===== src/rtl/alu_acc_ctrl_if.sv =====
// Command/response bus between the instruction sequencer and the accumulator controller.
interface alu_acc_ctrl_if #(
    parameter int unsigned WIDTH = 8
);
    logic             cmd_valid;
    logic             cmd_ready;
    logic [2:0]       cmd_op;
    logic [WIDTH-1:0] cmd_data;
    logic             rsp_valid;
    logic             rsp_ready;
    logic [WIDTH-1:0] acc_out;
    logic [3:0]       flags_out;

    // Sequencer side: issues commands, consumes responses.
    modport master (
        output cmd_valid, cmd_op, cmd_data, rsp_ready,
        input  cmd_ready, rsp_valid, acc_out, flags_out
    );

    // Controller side.
    modport slave (
        input  cmd_valid, cmd_op, cmd_data, rsp_ready,
        output cmd_ready, rsp_valid, acc_out, flags_out
    );
endinterface


===== src/rtl/alu_acc_ctrl.sv =====
// Accumulator controller driving an external combinational add/sub ALU.
// Each command runs IDLE -> EXEC -> RESP; results are captured at the end of EXEC.
module alu_acc_ctrl #(
    parameter int unsigned      WIDTH   = 8,
    parameter logic [WIDTH-1:0] ACC_RST = '0
) (
    input  logic             clk,
    input  logic             rst_n,
    alu_acc_ctrl_if.slave    bus,
    output logic [WIDTH-1:0] alu_a,
    output logic [WIDTH-1:0] alu_b,
    output logic             alu_sub,
    input  logic [WIDTH-1:0] alu_sum,
    input  logic             alu_cout,
    input  logic             alu_ovf,
    input  logic             alu_zero
);

    localparam logic [2:0] OpNop  = 3'b000;
    localparam logic [2:0] OpLoad = 3'b001;
    localparam logic [2:0] OpAdd  = 3'b010;
    localparam logic [2:0] OpSub  = 3'b011;
    localparam logic [2:0] OpCmp  = 3'b100;
    localparam logic [2:0] OpClrf = 3'b101;

    typedef enum logic [1:0] {StIdle, StExec, StResp} state_e;

    state_e           state_q, state_d;
    logic [WIDTH-1:0] acc_q, acc_d;
    logic [3:0]       flags_q, flags_d;   // {C, V, Z, N}
    logic [WIDTH-1:0] opnd_q, opnd_d;
    logic [2:0]       op_q, op_d;
    logic             cmd_ready;
    logic             rsp_valid;
    logic             sub_op;

    // The ALU sees only registered values, so its inputs are stable through EXEC.
    assign alu_a  = acc_q;
    assign alu_b  = opnd_q;
    assign sub_op = (op_q == OpSub) || (op_q == OpCmp);

    assign bus.cmd_ready = cmd_ready;
    assign bus.rsp_valid = rsp_valid;
    assign bus.acc_out   = acc_q;
    assign bus.flags_out = flags_q;

    // State, accumulator, flags and latched command.
    always_ff @(posedge clk or negedge rst_n) begin
        if (!rst_n) begin
            state_q <= StIdle;
            acc_q   <= ACC_RST;
            flags_q <= '0;
            opnd_q  <= '0;
            op_q    <= OpNop;
        end else begin
            state_q <= state_d;
            acc_q   <= acc_d;
            flags_q <= flags_d;
            opnd_q  <= opnd_d;
            op_q    <= op_d;
        end
    end

    // Next-state, datapath update and handshake outputs.
    always_comb begin
        state_d   = state_q;
        acc_d     = acc_q;
        flags_d   = flags_q;
        opnd_d    = opnd_q;
        op_d      = op_q;
        cmd_ready = 1'b0;
        rsp_valid = 1'b0;
        alu_sub   = 1'b0;
        unique case (state_q)
            StIdle: begin
                cmd_ready = 1'b1;
                if (bus.cmd_valid) begin
                    op_d    = bus.cmd_op;
                    opnd_d  = bus.cmd_data;
                    state_d = StExec;
                end
            end
            StExec: begin
                alu_sub = sub_op;
                state_d = StResp;
                case (op_q)
                    OpLoad: begin
                        acc_d   = opnd_q;
                        flags_d = {1'b0, 1'b0, (opnd_q == '0), opnd_q[WIDTH-1]};
                    end
                    OpAdd, OpSub: begin
                        acc_d   = alu_sum;
                        flags_d = {alu_cout, alu_ovf, alu_zero, alu_sum[WIDTH-1]};
                    end
                    OpCmp: begin
                        flags_d = {alu_cout, alu_ovf, alu_zero, alu_sum[WIDTH-1]};
                    end
                    OpClrf: begin
                        flags_d = '0;
                    end
                    // NOP and reserved codes still produce a response.
                    default: ;
                endcase
            end
            StResp: begin
                rsp_valid = 1'b1;
                if (bus.rsp_ready) begin
                    state_d = StIdle;
                end
            end
            default: state_d = StIdle;
        endcase
    end

endmodule


===== src/flat_wrapper.sv =====
// flat-port wrapper written by rule: the top's interface ports become plain ports
module alu_acc_ctrl_flat 
#(
    parameter int unsigned      WIDTH   = 8,
    parameter logic [WIDTH-1:0] ACC_RST = '0
)
  (clk, rst_n, alu_a, alu_b, alu_sub, alu_sum, alu_cout, alu_ovf, alu_zero, bus_cmd_valid, bus_cmd_op, bus_cmd_data, bus_rsp_ready, bus_cmd_ready, bus_rsp_valid, bus_acc_out, bus_flags_out);
  alu_acc_ctrl_if #(.WIDTH(WIDTH)) bus_i ();
  input  logic clk;
  input  logic rst_n;
  output logic [WIDTH-1:0] alu_a;
  output logic [WIDTH-1:0] alu_b;
  output logic alu_sub;
  input  logic [WIDTH-1:0] alu_sum;
  input  logic alu_cout;
  input  logic alu_ovf;
  input  logic alu_zero;
  input wire logic [$bits(bus_i.cmd_valid)-1:0] bus_cmd_valid;
  input wire logic [$bits(bus_i.cmd_op)-1:0] bus_cmd_op;
  input wire logic [$bits(bus_i.cmd_data)-1:0] bus_cmd_data;
  input wire logic [$bits(bus_i.rsp_ready)-1:0] bus_rsp_ready;
  output wire logic [$bits(bus_i.cmd_ready)-1:0] bus_cmd_ready;
  output wire logic [$bits(bus_i.rsp_valid)-1:0] bus_rsp_valid;
  output wire logic [$bits(bus_i.acc_out)-1:0] bus_acc_out;
  output wire logic [$bits(bus_i.flags_out)-1:0] bus_flags_out;
  assign bus_i.cmd_valid = bus_cmd_valid;
  assign bus_i.cmd_op = bus_cmd_op;
  assign bus_i.cmd_data = bus_cmd_data;
  assign bus_i.rsp_ready = bus_rsp_ready;
  assign bus_cmd_ready = bus_i.cmd_ready;
  assign bus_rsp_valid = bus_i.rsp_valid;
  assign bus_acc_out = bus_i.acc_out;
  assign bus_flags_out = bus_i.flags_out;
  alu_acc_ctrl #(.WIDTH(WIDTH), .ACC_RST(ACC_RST)) u_core (.clk(clk), .rst_n(rst_n), .bus(bus_i), .alu_a(alu_a), .alu_b(alu_b), .alu_sub(alu_sub), .alu_sum(alu_sum), .alu_cout(alu_cout), .alu_ovf(alu_ovf), .alu_zero(alu_zero));
endmodule

===== config.mk =====
export PLATFORM = ihp-sg13g2
export DESIGN_NAME = alu_acc_ctrl_flat
export DESIGN_NICKNAME = d
export VERILOG_FILES = /design/src/rtl/alu_acc_ctrl_if.sv /design/src/rtl/alu_acc_ctrl.sv /design/src/flat_wrapper.sv
export SDC_FILE = /design/constraint.sdc
export NUM_CORES = 1
export LEC_CHECK = 0
export ABC_CLOCK_PERIOD_IN_PS = 800
export BUFFER_PORTS_ARGS = -buffer_cell sg13g2_buf_2
export CAP_MARGIN = 20
export CORE_ASPECT_RATIO = 2
export CORE_UTILIZATION = 30
export DETAILED_ROUTE_END_ITERATION = 7
export RECOVER_POWER = 50
export SYNTH_ARGS = -nofsm -noshare
export SYNTH_HDL_FRONTEND = slang
export SYNTH_SLANG_ARGS = --single-unit

===== constraint.sdc =====
create_clock -name clk -period 0.8 [get_ports clk]
set_input_delay 0.12 -clock clk [delete_from_list [all_inputs] [get_ports clk]]
set_output_delay 0.12 -clock clk [all_outputs]
set_load 0.05 [all_outputs]

-- Word-level counts from Yosys, hierarchy flattened
Cells that the tools add are included.
- flip-flop bits (word level): 25
- bits of input ports: 26
- output and inout bits: 31
- word-level logic and storage cells: 33
- equality and inequality tests: 9
- muxes and demuxes: 8
- reduce and logical (&&, ||, !) cells: 11
- operators by type and width (cell ; count):
    one-hot mux 8 bit (2 select lines) ; 1
    one-hot mux 4 bit (3 select lines) ; 1
    zero test 8 bit ; 1
    AND reduction 2 bit ; 4
    equality test 3 x 2 -> 1 bit (second input constant) ; 2
    equality test 3 bit (second input constant) ; 2
    one-hot mux 2 bit (3 select lines) ; 1
    two-way mux 2 bit ; 2
    inequality test 2 bit (second input constant) ; 2
    equality test 3 x 1 -> 1 bit (second input constant) ; 1
    two-way mux 1 bit ; 3
    nonzero test 3 bit ; 1
    OR reduction 3 bit ; 1
    equality test 2 x 1 -> 1 bit (second input constant) ; 1
    equality test 2 bit (second input constant) ; 1
    zero test 2 bit ; 1
    nonzero test 2 bit ; 1
    OR reduction 2 bit ; 1
    logical OR 1 bit ; 1

-- Depth between registers and ports, before layout
Gate-level depths: netlist of run 1.
- depth after elaboration: 4
- mapped depth: 6
- depth with buffers taken out: 4

-- Worst setup path before layout of run 1
OpenSTA, ideal clock, no wires.
- kind: reg2reg
- start: register u_core.state_q[0]
- end: register u_core.opnd_q[4], in the netlist u_core.alu_b[4]
- library setup time: 121 ps
- arrival: 1045 ps
- required time: 679 ps
- setup slack: -366 ps
- stages on the path, launching flop included: 5
- path buffers: 1
- period minus slack after synthesis: 1166 ps
- cells stage by stage: dfrbpq_1 -> nor2_1 -> nand2_1 -> buf_2 -> mux2_1
- cells in the longest elaborated chain, start to end: 2
- RTL lines (what ; RTL line ; RTL):
    from (decl) ; alu_acc_ctrl.sv:28 ; state_e state_q, state_d;
    from (signal assigned) ; alu_acc_ctrl.sv:50 ; state_q <= StIdle;
    from (signal assigned) ; alu_acc_ctrl.sv:56 ; state_q <= state_d;
    zero test 2 bit ; alu_acc_ctrl.sv:74 ; unique case (state_q)
    AND reduction 2 bit (no source line) ; -- ;
    to (signal assigned) ; alu_acc_ctrl.sv:59 ; opnd_q <= opnd_d;
    to (decl) ; alu_acc_ctrl.sv:31 ; logic [WIDTH-1:0] opnd_q, opnd_d;
No other way between the ends.
A chain may end at the register's enable or synchronous reset.

-- Worst setup path after layout of run 1
- start: register u_core.state_q[1]
- end: register u_core.acc_q[0], in the netlist u_core.alu_a[0]
- cells in the longest elaborated chain, start to end: 2
- RTL lines (what ; RTL line ; RTL):
    equality test 2 x 1 -> 1 bit ; alu_acc_ctrl.sv:74 ;
    AND reduction 2 bit (no source line) ; -- ;
    to (signal assigned) ; alu_acc_ctrl.sv:51 ; acc_q <= ACC_RST;
    to (signal assigned) ; alu_acc_ctrl.sv:57 ; acc_q <= acc_d;
    to (decl) ; alu_acc_ctrl.sv:29 ; logic [WIDTH-1:0] acc_q, acc_d;
No other way between the ends.

==> results.yml, run 1 <==
grt:
  grt_max_degree: 9
  overflow: 0
  grt_first_pass_wirelength_um: 8080
  grt_pass1_vias: 1134
  track_usage_pct: 5.00
  antenna_found_initial: 0
pwr:
  pwr-share-seq_pct: 37.4
  fin_total_pwr_mw: 7.55
  p_per_area_nw_per_um2: 2180
  intPower_mw: 4.64
  netSwitchingFraction_pct: 38.6
  power.leakage_nw: 277
  p_sw_mw: 2.91
  power_frac_clock_pct: 6.9
  peakVddDrop_mv: 9.35
  power_frac_comb_pct: 55.7
status:
  outcome: "complete, but fails checks"
  violations: "setup timing"
placement:
  gp_congestion: 0.481
  placed_cell_area_um2: 3040
  dp.cells: 205
  port_buffers: 56
  place_hpwl_um: 4380
cts:
  cts_inserted_buffers: 5
  htree_levels: 2
  clk_path_buf_depth: 2
  clockRootBuffer: "buf_4"
  clk_pin_slew_ps: 50
  clk_latency_ps: 200
  tritoncts: "done"
  cts.sinks: 25
  cts_hold_buf: 0
critical_path:
  crit_fanout: 8
  cp-end-kind: "flop"
  arrival_ps: 990
  required_ps: 870
  worstSetupPathType: "reg2reg"
  start_kind: "flop"
detailed_routing:
  wirelength_um: 5510
  vias: 1193
  wl_per_cell_um: 24.5
  drt-vias-per-instance: 5.30
  drc: 0
  drt_iter0_markers: 69
  ant_nets: 0
  first_pass_iters: 4
synthesis:
  syn_area_um2: 2340
  ys_seq_area_share_pct: 52.4
  synth-seq-cells: 25
  synthCells: 133
  synth.net_count: 159
  ys_types: 25
  avgSynthCellArea_um2: 17.6
  synthFlopType: "dfrbpq_1"
  yosysWarnings: 1
cells_and_area:
  n_antenna_cell: 0
  final_cells: 225
  nNetsFinal: 250
  drive_above_1_share_pct: 50.2
  syn_to_final_growth_pct: 48.3
  fillers: 458
  stdcell_area_um2: 3470
sta:
  min_period_ps: 919
  drv_fanout: 0
  skew_ps: 4.87
  hold_viol: 0
  fmax_ghz: 1.09
  post-route-period-util_pct: 115
  fin_ws_ps: -119
  max_slew_margin_pct: 90.9
  grt_setup_unrepaired: "yes"
  holdWs_ps: 111
  setup_violations: 22
  drv_slew: 0
  tightest_slew_ps: 229
  tns_ps: -1210
floorplan:
  taps: 0
  core-area_um2: 7490
  die_w_um: 97.4
  ioPinCount: 57
  start_util_pct: 31.2
  die_area_um2: 15600
  row_count: 32
  die_y_um: 160
worst_hold_path:
  hold_class: "in2reg"
job:
  maxCapViolCount: 0
[path summary, 6_finish.rpt]
| path | startpoint | end | slack [ps] | depth (start not counted) |
|---|---|---|---|---|
| min in group asynchronous | rst_n | u_core.alu_b[6] | 200 | 1 |
| min | bus_cmd_data[1] | u_core.alu_b[1] | 110 | 2 |
| max | u_core.state_q[1] | u_core.alu_a[0] | -120 | 6 |
| max reg2reg | u_core.state_q[1] | u_core.alu_a[0] | -120 | 6 |
| max in group asynchronous | rst_n | u_core.alu_a[4] | 300 | 2 |
| min reg2reg | u_core.bus.flags_out[1] | u_core.bus.flags_out[1] | 310 | 2 |
[flip-flops by register name (all words and copies together) (netlist names)]
register	flops
u_core.bus.flags_out	4
u_core.alu_b	8
u_core.op_q	3
u_core.state_q	2
u_core.alu_a	8
[metal layers]
metal	vias to the layer above	GRT usage, %	routed length (um)
Metal1	651	-	-
Metal2	507	14.9	3410
Metal3	35	6.14	1890
Metal4	0	0	209
Metal5	-	0	0
[synthesized netlist by cell type, types with 2 or more instances]
cell | number | area [um^2]
a21oi_1 | 23 | 209
a21oi_2 | 2 | 29.0
a221oi_1 | 3 | 43.5
buf_1 | 9 | 65.3
buf_2 | 2 | 18.1
buf_8 | 2 | 47.2
dfrbpq_1 | 25 | 1220
inv_1 | 5 | 27.2
mux2_1 | 12 | 218
nand2_1 | 8 | 58.1
nand2b_1 | 3 | 27.2
nand3_1 | 3 | 27.2
nor2_1 | 11 | 79.8
nor2_2 | 3 | 32.7
nor2b_1 | 10 | 90.7
o21ai_1 | 3 | 27.2
[stage by stage]
stage	worst slack, ps	util [%]
final	-119	46.3
after detailed placement	-28.7	40.6
after CTS	-120	44.7
after global placement	-10.5	40.6
after floorplan	-107	-
after global routing	-173	46.3
[logic make-up after synthesis]
| logic type | after synthesis | synth area share [%] |
|---|---|---|
| AO/OA/AOI/OAI | 31 | 13.2 |
| AND/OR/NAND/NOR | 46 | 17.8 |
| flip-flops | 25 | 52.4 |
| multiplexers | 12 | 9.31 |
| buffers and inverters | 19 | 7.37 |
[power groups by stage]
stage / Sequential, mW / Clock (mW) / Combinational [mW]
after floorplan: 3.55 / 0 / 1.70
after global placement: 2.81 / 0 / 3.53
after detailed placement: 2.83 / 0 / 3.55
after CTS: 2.82 / 0.538 / 3.94
after global routing: 2.89 / 0.596 / 4.46
final: 2.82 / 0.518 / 4.21
[critical path, cell delays in order (launching register included)]
cell and delay, ps:
dfrbpq_2 200, nand2b_2 120, buf_2 90, nor3_2 160
buf_8 140, nor2_2 30, a21oi_1 60
[final cells by class]
| class | instances | area (um^2) | area share (%) |
|---|---|---|---|
| Inverter | 5 | 27.2 | 0.785 |
| Clock buffer | 5 | 72.6 | 2.09 |
| Clock inverter | 3 | 16.3 | 0.471 |
| Sequential cell | 25 | 1240 | 35.8 |
| Timing Repair Buffer | 98 | 1100 | 31.7 |
| Multi-Input combinational cell | 89 | 1010 | 29.1 |
[placed cells by master (no fill, tap or decap), types with 2 or more instances in the layout]
master | Yosys | layout
a21oi_1 | 23 | 19
a21oi_2 | 2 | 6
a221oi_1 | 3 | 3
buf_1 | 9 | 23
buf_2 | 2 | 57
buf_4 | 1 | 6
buf_8 | 2 | 17
dfrbpq_1 | 25 | 15
dfrbpq_2 | 0 | 10
inv_1 | 5 | 8
mux2_1 | 12 | 12
nand2_1 | 8 | 6
nand2_2 | 0 | 2
nand2b_1 | 3 | 3
nand3_1 | 3 | 3
nor2_1 | 11 | 4
nor2_2 | 3 | 10
nor2b_1 | 10 | 9
nor2b_2 | 1 | 2
o21ai_1 | 3 | 3
[timing repair]
item | in CTS | in global routing
pin swaps | 6 | 9
setup endpoints to repair | 14 | 28
setup buffers | 10 | 3
resized for setup | 27 | 18
Power figures use the tool's default switching activity.
==> run 2, diff against run 1 <==
Settings changed: ABC_CLOCK_PERIOD_IN_PS 800 to 1000, CORE_UTILIZATION 30 to 25.
Clock period 0.8 ns to 1 ns, I/O delays scaled along.
==> results.yml, run 2 (synthesis results as in run 1) <==
sta:
  drv_fanout: 0
  fin_ws_ps: 46.5
  setup_violations: 0
  fmax_ghz: 1.05
  hold_viol: 0
  skew_ps: 3.63
  holdWs_ps: 146
  post-route-period-util_pct: 95.3
  drv_slew: 0
  min_period_ps: 953
  grt_setup_unrepaired: "yes"
  max_slew_margin_pct: 90.1
  tightest_slew_ps: 249
critical_path:
  crit_fanout: 6
  reg2regPathDepth: 5
  required_ps: 850
  crit_family: "flip-flops"
  path_buf_inv: 2
  critPathMaxStageDelay_ps: 200
  r2r_slack_ps: 70
  r2r_start: "u_core.state_q[1]"
  start_kind: "flop"
  cpMaxStageDelayCell: "dfrbpq_2"
  cp_common_cell: "buf_8"
  r2r-end: "u_core.alu_a[3]"
  arrival_ps: 800
  path_cells: "nand2b_2 > buf_8 > a21oi_2 > buf_8"
  cp-end-kind: "output port"
  worstSetupPathType: "reg2out"
grt:
  grt_max_degree: 9
  grt_first_pass_wirelength_um: 7570
  track_usage_pct: 4.19
  antenna_found_initial: 0
  overflow: 0
  grt_pass1_vias: 1128
placement:
  port_buffers: 56
  pre_cts_slack_ps: 94.7
  gp_congestion: 0.481
  place_hpwl_um: 4290
  dp.cells: 193
floorplan:
  taps: 0
  ioPinCount: 57
  die_w_um: 103
  row_count: 35
  die_y_um: 172
  core-area_um2: 8950
  start_util_pct: 26.1
  die_area_um2: 17800
cts:
  cts_inserted_buffers: 5
  htree_levels: 2
  clk_latency_ps: 190
  clockRootBuffer: "buf_4"
  tritoncts: "done"
  cts.sinks: 25
  cts_hold_buf: 0
  clk_path_buf_depth: 2
  clk_pin_slew_ps: 50
worst_hold_path:
  min_delay_path_depth: 2
  hold_path_end: "u_core.op_q[0]"
  hold_class: "in2reg"
  min_from: "bus_cmd_op[0]"
detailed_routing:
  vias: 1068
  ant_nets: 0
  drc: 0
  wl_per_cell_um: 24.6
  drt_iter0_markers: 54
  wirelength_um: 5130
  drt-vias-per-instance: 5.13
  first_pass_iters: 4
pwr:
  p_per_area_nw_per_um2: 1740
  pwr-share-seq_pct: 42.0
  power_frac_comb_pct: 50.4
  peakVddDrop_mv: 6.26
  p_sw_mw: 2.15
  fin_total_pwr_mw: 5.38
  netSwitchingFraction_pct: 39.9
  intPower_mw: 3.23
  power.leakage_nw: 381
  power_frac_clock_pct: 7.6
cells_and_area:
  layout_common_cells: "buf_2, buf_1, a21oi_1"
  nNetsFinal: 233
  n_antenna_cell: 0
  seqCellArea_um2: 1230
  final_common_cell: "buf_2"
  post-route-util_pct: 34.4
  multiInputGateArea_um2: 951
  final_cells: 208
  fillers: 606
  syn_to_final_growth_pct: 31.8
  drive_above_1_share_pct: 34.1
status:
  outcome: "finished clean"
job:
  maxCapViolCount: 0
run 2: what timing repair did:
action                     CTS  global route
gates resized for setup      8             6
setup buffers                2             5
setup endpoints to repair    1             2
pin swaps                    2             2
run 2: through the flow:
| step | area, um^2 | setup TNS [ps] |
|---|---|---|
| detailed placement | 2890 | 0 |
| CTS | 3060 | 0 |
| global route | 3080 | -8.89 |
| finish | 3080 | 0 |
| floorplan | 2340 | 0 |
| global placement | 2890 | 0 |
run 2: worst reg2reg max path, stage delays in order, from the launching register on:
cell	delay, ps
dfrbpq_2	200
nand2b_2	140
nor3_2	220
buf_8	150
nor2_1	40
a21oi_1	60
run 2: power by group through the flow:
stage | Combinational, mW | Clock (mW) | Sequential, mW
3_3_place_gp | 2.59 | 0 | 2.26
5_1_grt | 2.90 | 0.474 | 2.32
6_report | 2.71 | 0.408 | 2.26
4_1_cts | 2.71 | 0.429 | 2.26
2_1_floorplan | 1.32 | 0 | 2.81
3_5_place_dp | 2.61 | 0 | 2.27
run 2: layer usage:
| metal | wire, um | up-vias | global-route usage [%] | share of wire (%) |
|---|---|---|---|---|
| Metal2 | 3400 | 444 | 12.9 | 66 |
| Metal3 | 1680 | 9 | 4.98 | 33 |
| Metal4 | 53 | 0 | 0 | 1.0 |
| Metal1 | - | 615 | - | - |
| Metal5 | 0 | - | 0 | 0 |
run 2: how the worst max path moves through the flow:
stage | from | slack [ps] | endpoint | depth (start not counted)
final | u_core.state_q[1] | 50 | alu_sub | 4
after global routing | u_core.op_q[1] | -9 | alu_sub | 4
after CTS | u_core.op_q[1] | 1 | alu_sub | 4
after detailed placement | u_core.state_q[1] | 90 | u_core.alu_a[3] | 5
after global placement | u_core.state_q[0] | 120 | u_core.alu_b[0] | 4
after floorplan | u_core.state_q[0] | 30 | u_core.alu_b[4] | 4
run 2: area by class of cell:
class                      count  share of cell area, %
clock buffer                   5                   2.35
clock inverter                 3                  0.530
inverter                       5                  0.883
multi-input combinational     89                   30.8
sequential                    25                   40.0
timing repair buffer          81                   25.4
==> run 3, diff against run 2 <==
Settings changed: REMOVE_ABC_BUFFERS from default to 1.
==> results.yml, run 3 (synthesis results as in run 1) <==
cells_and_area:
  seqCellArea_um2: 1230
  final_cells: 215
  nNetsFinal: 240
  fillers: 614
  drive_above_1_share_pct: 32.6
  layout_common_cells: "buf_2, buf_1, a21oi_1, dfrbpq_1, mux2_1"
  syn_to_final_growth_pct: 32.9
  final_common_cell: "buf_2"
  post-route-util_pct: 34.7
  n_antenna_cell: 0
  multiInputGateArea_um2: 951
sta:
  skew_ps: 2.05
  grt_setup_unrepaired: "yes"
  hold_viol: 0
  tightest_slew_ps: 233
  min_period_ps: 958
  drv_fanout: 0
  tns_ps: 0
  setup_violations: 0
  drv_slew: 0
  post-route-period-util_pct: 95.8
  fmax_ghz: 1.04
  max_slew_margin_pct: 90.7
placement:
  place_hpwl_um: 4460
  dp.cells: 194
  port_buffers: 56
  gp_congestion: 0.488
critical_path:
  start_kind: "flop"
  worstSetupPathType: "reg2out"
  crit_fanout: 4
  arrival_ps: 810
  required_ps: 850
  cp-end-kind: "output port"
detailed_routing:
  vias: 1143
  first_pass_iters: 4
  wl_metal4_um: 213
  drc: 0
  drt-vias-per-instance: 5.32
  drt_iter0_markers: 74
  ant_nets: 0
  dr_wl_metal3_um: 1630
  wl_per_cell_um: 25.3
  wirelength_um: 5430
  wl_metal2_um: 3590
pwr:
  power_frac_clock_pct: 7.5
  p_sw_mw: 2.16
  power.leakage_nw: 378
  power_frac_comb_pct: 50.4
  pwr-share-seq_pct: 42.1
  peakVddDrop_mv: 7.77
  p_per_area_nw_per_um2: 1730
  netSwitchingFraction_pct: 40.2
  intPower_mw: 3.21
status:
  outcome: "finished clean"
cts:
  cts_hold_buf: 0
  clockRootBuffer: "buf_4"
  htree_levels: 2
  cts.sinks: 25
  clk_path_buf_depth: 2
  clk_latency_ps: 190
  clk_pin_slew_ps: 50
  tritoncts: "done"
  cts_inserted_buffers: 5
floorplan:
  die_area_um2: 17800
  row_count: 35
  start_util_pct: 26.1
  taps: 0
  ioPinCount: 57
  die_w_um: 103
  core-area_um2: 8950
  die_y_um: 172
grt:
  grt_max_degree: 9
  antenna_found_initial: 0
  grt_pass1_vias: 1127
  grt_first_pass_wirelength_um: 8070
  track_usage_pct: 4.44
  overflow: 0
job:
  maxCapViolCount: 0
worst_hold_path:
  hold_class: "in2reg"
## run 3: changes by cell type in the layout (fill, tap and decap cells not counted)
| cell | previous run | this run |
|---|---|---|
| dfrbpq_2 | 4 | 3 |
| buf_8 | 7 | 5 |
| buf_2 | 45 | 46 |
| buf_4 | 5 | 6 |
| dfrbpq_1 | 21 | 22 |
| buf_1 | 29 | 36 |
## run 3: power by group through the flow
stage	Combinational [mW]	Clock, mW	Sequential [mW]
after floorplan	0.891	0	3.08
after global placement	2.52	0	2.28
after detailed placement	2.54	0	2.29
after CTS	2.64	0.422	2.29
after global routing	2.90	0.460	2.33
final	2.71	0.402	2.26
## run 3: metal layers
metal | global-route usage, % | part of all wire (%)
Metal5 | 0 | 0
Metal3 | 4.71 | 30
Metal2 | 14.5 | 66
Metal4 | 0 | 3.9
## run 3: worst max-delay path, stage by stage (launching register included)
cell and delay (ps):
dfrbpq_2 210, nor2_2 80, buf_8 90, nand2_2 50
a21oi_2 90, buf_8 100
## run 3: layout make-up
| type | instances | area share (%) |
|---|---|---|
| flip-flops and latches | 25 | 39.6 |
| multi-input cells | 89 | 30.6 |
| repair buffers | 88 | 26.1 |
| clock buffers | 5 | 2.34 |
| inverters | 5 | 0.876 |
| clock inverters | 3 | 0.525 |
## run 3: through the flow
step / hold slack [ps] / cell area, um^2 / total power, mW / setup slack (ps)
floorplan: 247 / 2190 / 3.98 / -309
global route: 122 / 3110 / 5.69 / -21.8
CTS: 136 / 3020 / 5.36 / 5.23
global placement: 306 / 2860 / 4.80 / 88.7
finish: 146 / 3110 / 5.38 / 41.5
detailed placement: 311 / 2860 / 4.82 / 84.8
## run 3: path summary, 6_finish.rpt
check                                startpoint           endpoint  slack [ps]  cells past startpoint
worst max-delay path             u_core.op_q[1]            alu_sub          40                      5
worst max register to register   u_core.op_q[1]    u_core.alu_a[6]          90                      6
min in group asynchronous                 rst_n  u_core.state_q[1]         290                      1
worst min register to register  u_core.alu_a[2]    u_core.alu_a[2]         320                      2
max in group asynchronous                 rst_n     u_core.op_q[2]         410                      2
worst min-delay path            bus_cmd_data[7]    u_core.alu_b[7]         150                      2
## run 3: repair_timing
action | in CTS | in global routing
resized for setup | 11 | 3
setup buffers | 1 | 12
endpoints found under the setup margin | 1 | 6
pin swaps | 1 | 4
